File: config.mk
export PLATFORM = asap7
export DESIGN_NAME = next_state_address_selector
export DESIGN_NICKNAME = d
export VERILOG_FILES = /design/src/rtl/control_unit_pkg.sv /design/src/rtl/instruction_encoder.sv /design/src/rtl/next_state_address_selector.sv
export SDC_FILE = /design/constraint.sdc
export NUM_CORES = 1
export LEC_CHECK = 0
export CORE_ASPECT_RATIO = 0.5
export CORE_MARGIN = 1
export CORE_UTILIZATION = 55
export CORNER = BC
export DETAILED_ROUTE_END_ITERATION = 10
export DONT_BUFFER_PORTS = 1
export GPL_ROUTABILITY_DRIVEN = 1
export PLACE_DENSITY_LB_ADDON = 0.05
export SYNTH_ARGS = -nofsm -noshare
export SYNTH_HDL_FRONTEND = slang
export SYNTH_HIERARCHICAL = 1
export SYNTH_MINIMUM_KEEP_SIZE = 0
export SYNTH_SLANG_ARGS = --single-unit
File: constraint.sdc
# times in ps, capacitances in fF
create_clock -name clk -period 190 [get_ports clk]
set_input_delay 19 -clock clk [delete_from_list [all_inputs] [get_ports clk]]
set_output_delay 19 -clock clk [all_outputs]
set_load 1 [all_outputs]
File: src/rtl/control_unit_pkg.sv
// Shared definitions for the microprogrammed control unit: select-field codes
// and the dispatch targets used by the instruction encoder.
package control_unit_pkg;

  localparam int STATE_W = 10;

  typedef enum logic [2:0] {
    NS_ENCODE    = 3'b000,
    NS_FETCH     = 3'b001,
    NS_CR        = 3'b010,
    NS_INC       = 3'b011,
    NS_BR_CR_INC = 3'b100,
    NS_BR_CR_ENC = 3'b101,
    NS_WAIT      = 3'b110,
    NS_RSVD      = 3'b111
  } ns_sel_e;

  typedef enum logic [1:0] {
    CS_MOC  = 2'b00,
    CS_COND = 2'b01,
    CS_ONE  = 2'b10,
    CS_ZERO = 2'b11
  } cs_sel_e;

  localparam int ENC_CLS0     = 10;
  localparam int ENC_CLS1     = 11;
  localparam int ENC_CLS5     = 12;
  localparam int ENC_CLS2_B0  = 20;
  localparam int ENC_CLS2_B1  = 30;
  localparam int ENC_CLS3_B0  = 43;
  localparam int ENC_CLS3_B1  = 53;

endpackage

File: src/rtl/instruction_encoder.sv
// Combinational decode of the instruction class into a microcode entry state.
// Undefined classes map to state 0 and raise the illegal flag.
module instruction_encoder #(
  parameter int STATE_W = 10
) (
  input  logic [31:0]        ir,
  output logic [STATE_W-1:0] target,
  output logic               illegal
);
  import control_unit_pkg::*;

  always_comb begin
    target  = '0;
    illegal = 1'b0;
    case (ir[27:25])
      3'b000:  target = STATE_W'(ENC_CLS0);
      3'b001:  target = STATE_W'(ENC_CLS1);
      3'b101:  target = STATE_W'(ENC_CLS5);
      3'b010:  target = ir[20] ? STATE_W'(ENC_CLS2_B1) : STATE_W'(ENC_CLS2_B0);
      3'b011:  target = ir[20] ? STATE_W'(ENC_CLS3_B1) : STATE_W'(ENC_CLS3_B0);
      default: illegal = 1'b1;
    endcase
  end

endmodule

File: src/rtl/next_state_address_selector.sv
// Sequencer: picks the next microstore address from the control word,
// instruction class and status inputs, and registers it each clock.
module next_state_address_selector #(
  parameter int STATE_W     = 10,
  parameter int FETCH_STATE = 1
) (
  input  logic               clk,
  input  logic               reset,
  input  logic [31:0]        ir,
  input  logic [STATE_W-1:0] current_state,
  input  logic [2:0]         ns_sel,
  input  logic [1:0]         cs_sel,
  input  logic               inv,
  input  logic [STATE_W-1:0] cr_addr,
  input  logic               moc,
  input  logic               cond,
  output logic [STATE_W-1:0] next_state,
  output logic               illegal
);
  import control_unit_pkg::*;

  logic [STATE_W-1:0] enc_target;
  logic               enc_illegal;
  logic [STATE_W-1:0] inc;
  logic               c_raw;
  logic               c;
  logic [STATE_W-1:0] ns_d;
  logic               illegal_d;

  instruction_encoder #(.STATE_W(STATE_W)) u_encoder (
    .ir      (ir),
    .target  (enc_target),
    .illegal (enc_illegal)
  );

  assign inc = current_state + STATE_W'(1);

  always_comb begin
    c_raw = 1'b0;
    case (cs_sel_e'(cs_sel))
      CS_MOC:  c_raw = moc;
      CS_COND: c_raw = cond;
      CS_ONE:  c_raw = 1'b1;
      CS_ZERO: c_raw = 1'b0;
      default: c_raw = 1'b0;
    endcase
  end

  assign c = c_raw ^ inv;

  // The illegal flag only matters when the encoder output is the one taken.
  always_comb begin
    ns_d      = '0;
    illegal_d = 1'b0;
    case (ns_sel_e'(ns_sel))
      NS_ENCODE: begin
        ns_d      = enc_target;
        illegal_d = enc_illegal;
      end
      NS_FETCH:     ns_d = STATE_W'(FETCH_STATE);
      NS_CR:        ns_d = cr_addr;
      NS_INC:       ns_d = inc;
      NS_BR_CR_INC: ns_d = c ? cr_addr : inc;
      NS_BR_CR_ENC: begin
        ns_d      = c ? cr_addr : enc_target;
        illegal_d = ~c & enc_illegal;
      end
      NS_WAIT:      ns_d = c ? inc : current_state;
      default:      ns_d = '0;
    endcase
  end

  always_ff @(posedge clk) begin
    if (reset) begin
      next_state <= '0;
      illegal    <= 1'b0;
    end else begin
      next_state <= ns_d;
      illegal    <= illegal_d;
    end
  end

endmodule

# Word level (Yosys, flattened, before mapping)
# Cells that the tools add are included.
[totals] reg_bits=11 latchBits=0 mem_bits_rw=0 romBits=0 inputBits=62 elab_cells=33 n_memories=0
[op_classes] addsub=1 n_mul=0 div_mod_pow=0 n_lt_le_gt_ge=0 n_eq_ne=13 shift=0 mux=10 bitwise_logic=3 n_reduce_logical=4
[op_table] operator="$pmux 10 s7" n=1
[op_table] operator="$pmux 10 s5" n=1
[op_table] operator="$mux 10" n=3
[op_table] operator="$eq 3x2->1 const B" n=4
[op_table] operator="$eq 3x3->1 const B" n=4
[op_table] operator="$add 10x1->10 const B" n=1
[op_table] operator="$eq 3x1->1 const B" n=2
[op_table] operator="$logic_not 3->1" n=2
[op_table] operator="$mux 5" n=1
[op_table] operator="$reduce_or 5->1" n=1
[op_table] operator="$eq 2x2->1 const B" n=2
[op_table] operator="$mux 4" n=1
[op_table] operator="$pmux 1 s4" n=1
[op_table] operator="$eq 2x1->1 const B" n=1
[op_table] operator="$logic_not 2->1" n=1
[op_table] operator="$pmux 1 s2" n=1
[op_table] operator="$and 1x1->1" n=1
[op_table] operator="$mux 1" n=1
[op_table] operator="$not 1->1" n=1
[op_table] operator="$xor 1x1->1" n=1

# Logic depth before layout (Yosys ltp)
# Gate-level depths: netlist of the first run.
[logic_depth] ltp_word=6 depth_mapped=8 depth_no_buf=6

# By module
# The synthesis of the first run kept the hierarchy.
[modules_own_cells] mod="next_state_address_selector" instances=1 cells_each=178 area_per_inst_um2=20.164 seq_area_each_um2=3.208
[modules_own_cells] mod="instruction_encoder" instances=1 cells_each=19 area_per_inst_um2=1.662 seq_area_each_um2=0.000

# Worst setup path after synthesis of the first run
# Ideal clock, no wire load.
[synth_path] kind="input-to-reg" start="input port current_state[2]" end="register next_state[9]" setup_ps=15.2 t_arrival_ps=162.1 slack_ps=12.7 cell_stages=7 path_cell_list="BUFx6f -> AND4x2 -> AND3x2 -> AND4x1 -> XOR2x1 -> OA21x2 -> OA31x2"
[synth_between] elab_chain_len=3
[synth_rtl] element="from (decl)" line="next_state_address_selector.sv:10" rtl="input logic [STATE_W-1:0] current_state,"
[synth_rtl] element="$add 10x1->10 (*)" line="next_state_address_selector.sv:36" rtl="assign inc = current_state + STATE_W'(1);"
[synth_rtl] element="$mux 10 (on tied branches)" line="next_state_address_selector.sv:68, next_state_address_selector.sv:63"
[synth_rtl] element="$pmux 10 s7 (*)" line="next_state_address_selector.sv:55" rtl="case (ns_sel_e'(ns_sel))"
[synth_rtl] element="to (signal assigned)" line="next_state_address_selector.sv:78" rtl="next_state <= ns_d;"
[synth_rtl] element="to (decl)" line="next_state_address_selector.sv:17" rtl="output logic [STATE_W-1:0] next_state,"
# Every way passes the cells marked *; elsewhere a longest branch is shown, timed or not.
# A chain may end at the register's enable or synchronous reset.

# Worst setup path in the final report of the first run
[layout_path] start="input port cond" end="register next_state[9]"
[layout_between] elab_chain_len=4
[layout_rtl] element="from (decl)" line="next_state_address_selector.sv:16" rtl="input logic cond,"
[layout_rtl] element="$pmux 1 s4 (*)" line="next_state_address_selector.sv:40" rtl="case (cs_sel_e'(cs_sel))"
[layout_rtl] element="$xor 1x1->1 (*)" line="next_state_address_selector.sv:49" rtl="assign c = c_raw ^ inv;"
[layout_rtl] element="$mux 10 (on tied branches)" line="next_state_address_selector.sv:68, next_state_address_selector.sv:63, next_state_address_selector.sv:65"
[layout_rtl] element="$pmux 10 s7 (*)" line="next_state_address_selector.sv:55"
# Marks and branches as above.

==> metrics, run 1 <==
die extent in x=~11 um; initial core utilization=0.570; share of cells above drive strength 1=0.441; largest net degree at the start of global routing=18; Total Wirelength=around 460 um; gpl congestion=0.553; initial drt markers=between 50 and 60; vias in the first global route=~1.7k; CTS root buffer=BUFx2; Cell variety after synth=34; Worst Hold Class=in -> reg; Hold Crit Start=ns_sel[1]; number of warnings issued by yosys=33; Yosys top cell area share=0.147; Area Overhead vs Synth=2.47%; Chip Height=6.45 um; ys flop type=DFFHQNx1; synthesized area per cell=0.111 um^2; worst min-delay path endpoint=next_state[1]; Synth area leader=DFFHQNx1; worst setup margin=43.6 ps; CP Capture Type=register; Vias=1766; Max-cap violations=0; Worst-Margin Slew=around 72 ps; leakage power=14.9 nW; crit path max-delay cell type=AO21x1; antenna-violating nets left=0; total gr overflow=0; share of flip-flops with an asynchronous set or reset=0; Max FO, Critical Path=15; boundary pin count=73; Cell Chain, Critical Path=INVx1 > OAI21x1 > AO21x1 > AND4x2 > OA21x2 > OA31x2; largest cells by area after synthesis=DFFHQNx1 15%, AND2x2 10%, OA21x2 7.5%; PwrDens=between 10000 and 15000 nW/um^2; Tmin final=~150 ps; pins over their slew limit=0; detailed placement HPWL=375 um; fraction of the cycle the final worst path needs=0.771; Sink Count=11; clock slew at reported path FFs=14 ps; Final nets=258; Final Hold Viols=0; maximum clock path buffer count=2; GRT Overall Usage=0.0803; hold path depth=2; startpoint type of the worst setup path=input pin; cell with the most instances after synthesis=AND2x2; setup total negative slack=0 ps; TritonCTS clock tree=done; # diodes=0; Setup-failing EPs final=0; Critical Path RT=211 ps; CP max stage delay=42 ps; Slew HR=0.774; die area=70.4 um^2; Post-Synthesis Cells=between 150 and 200; H-tree depth=1; Synth Register Bits=11; DRC viols=0; CTS buffer count=3; worst path arrival time=between 150 and 200 ps; RSZ-0062 raised after global routing=no; num rows=16; IO Port Bufs=0; CORE AREA=38.3 um^2; maximum clock rate=6.83 GHz; CTS-repair resized insts=0; top cells by count, synth=26 x AND2x2, 23 x INVx1, 16 x OA21x2, 15 x AND3x1, 11 x DFFHQNx1; status=completed; post-synthesis sequential area ratio=0.147; DRT Pass-1 Iters=4; Final Util=0.585; CP Class=in -> reg; Synth Cell Area=21.8 um^2; first-pass GRT wire length=between 700 and 800 um; dpl ws=8.71 ps; Via density=7.78; Worst VDD drop=between 3 and 4 mV; wire length per cell=2.04 um
## registers in the layout, indices dropped and copies added, names as in the netlist
name        count
next_state     10
illegal         1
## power breakdown
part	switching (mW)	internal, mW
Sequential	0.00176	0.0969
Clock	0.0267	0.0279
Combinational	0.0468	0.0592
Total	0.0753	0.184
## cells in the final DEF (no fill, tap or decap), types with 6 or more instances in the layout
cell       n
OA31x2     7
BUFx2      6
AND2x2    26
AO21x1    10
OA21x2    16
INVx1     23
AO221x1    7
AND4x1     6
DFFHQNx1  11
OR3x1      6
OA211x2    6
AND5x1     7
AND3x1    15
## timing repair
action,CTS,global route
setup buffers,0,0
endpoints found under the hold margin,1,0
hold buffers,2,0
## cell type report
class	instances	area (um^2)
clock buffer	4	0.292
tie	4	0.175
timing repair buffer	5	0.408
tap	32	0.933
inverter	25	1.14
fill	236	15.9
multi-input combinational	146	16.2
sequential	11	3.21
## critical path, delay by kind of cell
family / cells / cell delay (ps)
buffers and inverters: 1 / 6
and+or+nand+nor: 1 / 41
AOI/OAI and AO/OA: 4 / 99
## cells by family after synthesis
family	Yosys count	synth area share
DFF	11	0.147
AOI/OAI and AO/OA	57	0.336
and+or+nand+nor	81	0.347
xor gates and xnor gates	8	0.0595
buffers and inverters	39	0.108
other	1	0.00200
## worst max path at each step
stage | startpoint | end | slack, ps | depth (start not counted)
after floorplan | current_state[2] | next_state[9] | 13 | 7
after global placement | cond | next_state[9] | 10 | 6
after CTS | cond | next_state[9] | 45 | 6
final | cond | next_state[9] | 44 | 6
after detailed placement | cond | next_state[9] | 9 | 6
after global routing | cond | next_state[9] | 37 | 6
## stage by stage
stage | power, mW | instance area, um^2 | hold WS, ps | std cells
floorplan | 0.208 | 22.0 | 22.1 | 200
global placement | 0.205 | 21.9 | 22.9 | 221
detailed placement | 0.206 | 21.9 | 23.1 | 221
CTS | 0.259 | 22.4 | 7.10 | 227
global route | 0.268 | 22.4 | 6.18 | 227
finish | 0.259 | 22.4 | 7.79 | 227
## layer usage
layer	up-vias	GRT usage	routed length, um
M7	-	0	0
M6	0	0	0
M5	0	0.0367	33
M4	29	0.0288	61
M3	127	0.145	187
M2	898	0.184	179
M1	712	-	-
No activity file was read; power rests on OpenSTA's default activity.
==> run 2: changes to the inputs <==
==> constraint.sdc (replaced) <==
# times in ps, capacitances in fF
create_clock -name clk -period 130 [get_ports clk]
set_input_delay 13 -clock clk [delete_from_list [all_inputs] [get_ports clk]]
set_output_delay 13 -clock clk [all_outputs]
set_load 1 [all_outputs]
==> run 2 against run 1 <==
  * First-iteration DRC count decreased by 12%
  * Worst hold slack got worse by 3.8 ps
  * Die area unchanged
  * Largest power group unchanged
  * Count of clock-buffer cells in the layout unchanged
  * Combinational power increased by 62%
  * Clock power increased by 49%
  * Design area increased by 8.5%
==> metrics, run 2 (synthesis results as in run 1) <==
status=completed; CP Capture Type=register; first-pass GRT wire length=between 700 and 800 um; vias in the first global route=around 1.7k; Area Overhead vs Synth=11.2%; switching pwr=approximately 110 uW; initial core utilization=0.570; PwrDens=16400 nW/um^2; Worst VDD drop=around 4.6 mV; CTS buffer count=3; IO Port Bufs=0; Clock Power Share=0.205; Reg with most FFs=next_state; M3 WL=197 um; largest net degree at the start of global routing=18; worst setup margin=5.80 ps; Non-Filler Instances=between 200 and 250; Max-cap violations=0; H-tree depth=1; maximum clock path buffer count=2; hold path depth=3; # diodes=0; Tmin final=124 ps; worst path arrival time=150 ps; max FFs per register=10; die extent in x=10.9 um; Largest regs=next_state: 10 flops, illegal: 1 flops; dpl ws=-25.4 ps; Final nets=275; commonest non-fill, non-tap cell in the layout=AND2x2; Filler Cells Inserted=220; maximum clock rate=8.05 GHz; Slew HR=0.845; Critical Path RT=155 ps; DRC viols=0; CTS-repair resized insts=0; pins over their slew limit=0; Chip Height=between 6 and 7 um; DR WL M4=62 um; Cells after DPL=236; leakage power=~17 nW; sequential share of power=0.363; initial drt markers=45; DRT Pass-1 Iters=2; M2 WL=190 um; Tot Pwr=398 uW; cell area after layout=about 24 um^2; boundary pin count=73; wire length per cell=1.96 um; RSZ-0062 raised after global routing=no; Max FO, Critical Path=15; detailed placement HPWL=between 300 and 400 um; Worst-Margin Slew=49.6 ps; TritonCTS clock tree=done; Total Wirelength=479 um; CP Class=in -> reg; Comb power frac=0.433; Sink Count=11; fraction of the cycle the final worst path needs=0.955; Worst Hold Class=in -> reg; share of cells above drive strength 1=0.500; Placed Area=23.7 um^2; Vias=1872; GRT Overall Usage=0.0844; CTS root buffer=BUFx2; Hold Slack=3.96 ps; Final Hold Viols=0; commonest non-fill, non-tap cells in the layout=26 x AND2x2, 21 x INVx1, 16 x OA21x2, 16 x BUFx3, 15 x AND3x1; total gr overflow=0; Hold Crit Start=ir[27]; antenna-violating nets left=0; setup total negative slack=0 ps; switching share of power=0.289; die area=70.4 um^2; CORE AREA=approximately 38 um^2; startpoint type of the worst setup path=input pin; Via density=7.67; Final Util=0.634; clock slew at reported path FFs=14 ps; worst min-delay path endpoint=illegal; Setup-failing EPs final=0; gpl congestion=0.543; Pint=between 200 and 300 uW; num rows=16
## run 2: cell count changes in the layout (fill, tap and decap cells not counted)
| cell | previous run | this run |
|---|---|---|
| INVx8 | 0 | 2 |
| BUFx6f | 0 | 2 |
| AND3x2 | 1 | 0 |
| INVx1 | 23 | 21 |
| BUFx3 | 3 | 16 |
| AND3x4 | 0 | 1 |
| AO21x1 | 10 | 9 |
| AO21x2 | 0 | 1 |
| BUFx2 | 6 | 8 |
## run 2: worst max-delay path by stage
stage	start	endpoint	slack (ps)
6_report	cond	next_state[4]	6
5_1_grt	cond	next_state[5]	6
4_1_cts	cond	next_state[4]	9
3_5_place_dp	current_state[3]	next_state[8]	-25
3_3_place_gp	current_state[3]	next_state[9]	-25
2_1_floorplan	current_state[0]	next_state[8]	-33
## run 2: timing repair
| action | 4_1_cts | 5_1_grt |
|---|---|---|
| setup buffers | 0 | 0 |
| endpoints found under the hold margin | 2 | 0 |
| hold buffers | 4 | 0 |
## run 2: cell type report
cell class / count / area (um^2) / share of cell area
Timing Repair Buffer: 22 / 1.98 / 0.0817
Sequential cell: 11 / 3.21 / 0.132
Tie cell: 4 / 0.175 / 0.00721
Tap cell: 32 / 0.933 / 0.0385
Multi-Input combinational cell: 146 / 16.3 / 0.673
Clock buffer: 4 / 0.292 / 0.0120
Inverter: 25 / 1.34 / 0.0553
## run 2: power by group through the flow
stage / clock network (mW) / logic, mW / registers, mW
global placement: 0 / 0.168 / 0.148
CTS: 0.0827 / 0.172 / 0.144
global route: 0.0874 / 0.179 / 0.144
floorplan: 0 / 0.163 / 0.148
finish: 0.0815 / 0.172 / 0.144
detailed placement: 0 / 0.169 / 0.148
## run 2: worst max-delay path, cell delays in order
cell	delay, ps
INVx8	3
OA21x2	20
OR3x1	23
BUFx6f	17
AO32x1	24
AO222x2	29
OA21x2	17
## run 2: routing by layer
| layer | part of all wire | global-route usage |
|---|---|---|
| M3 | 0.41 | 0.158 |
| M7 | 0 | 0 |
| M5 | 0.063 | 0.0249 |
| M2 | 0.40 | 0.192 |
| M6 | 0 | 0 |
| M4 | 0.13 | 0.0361 |
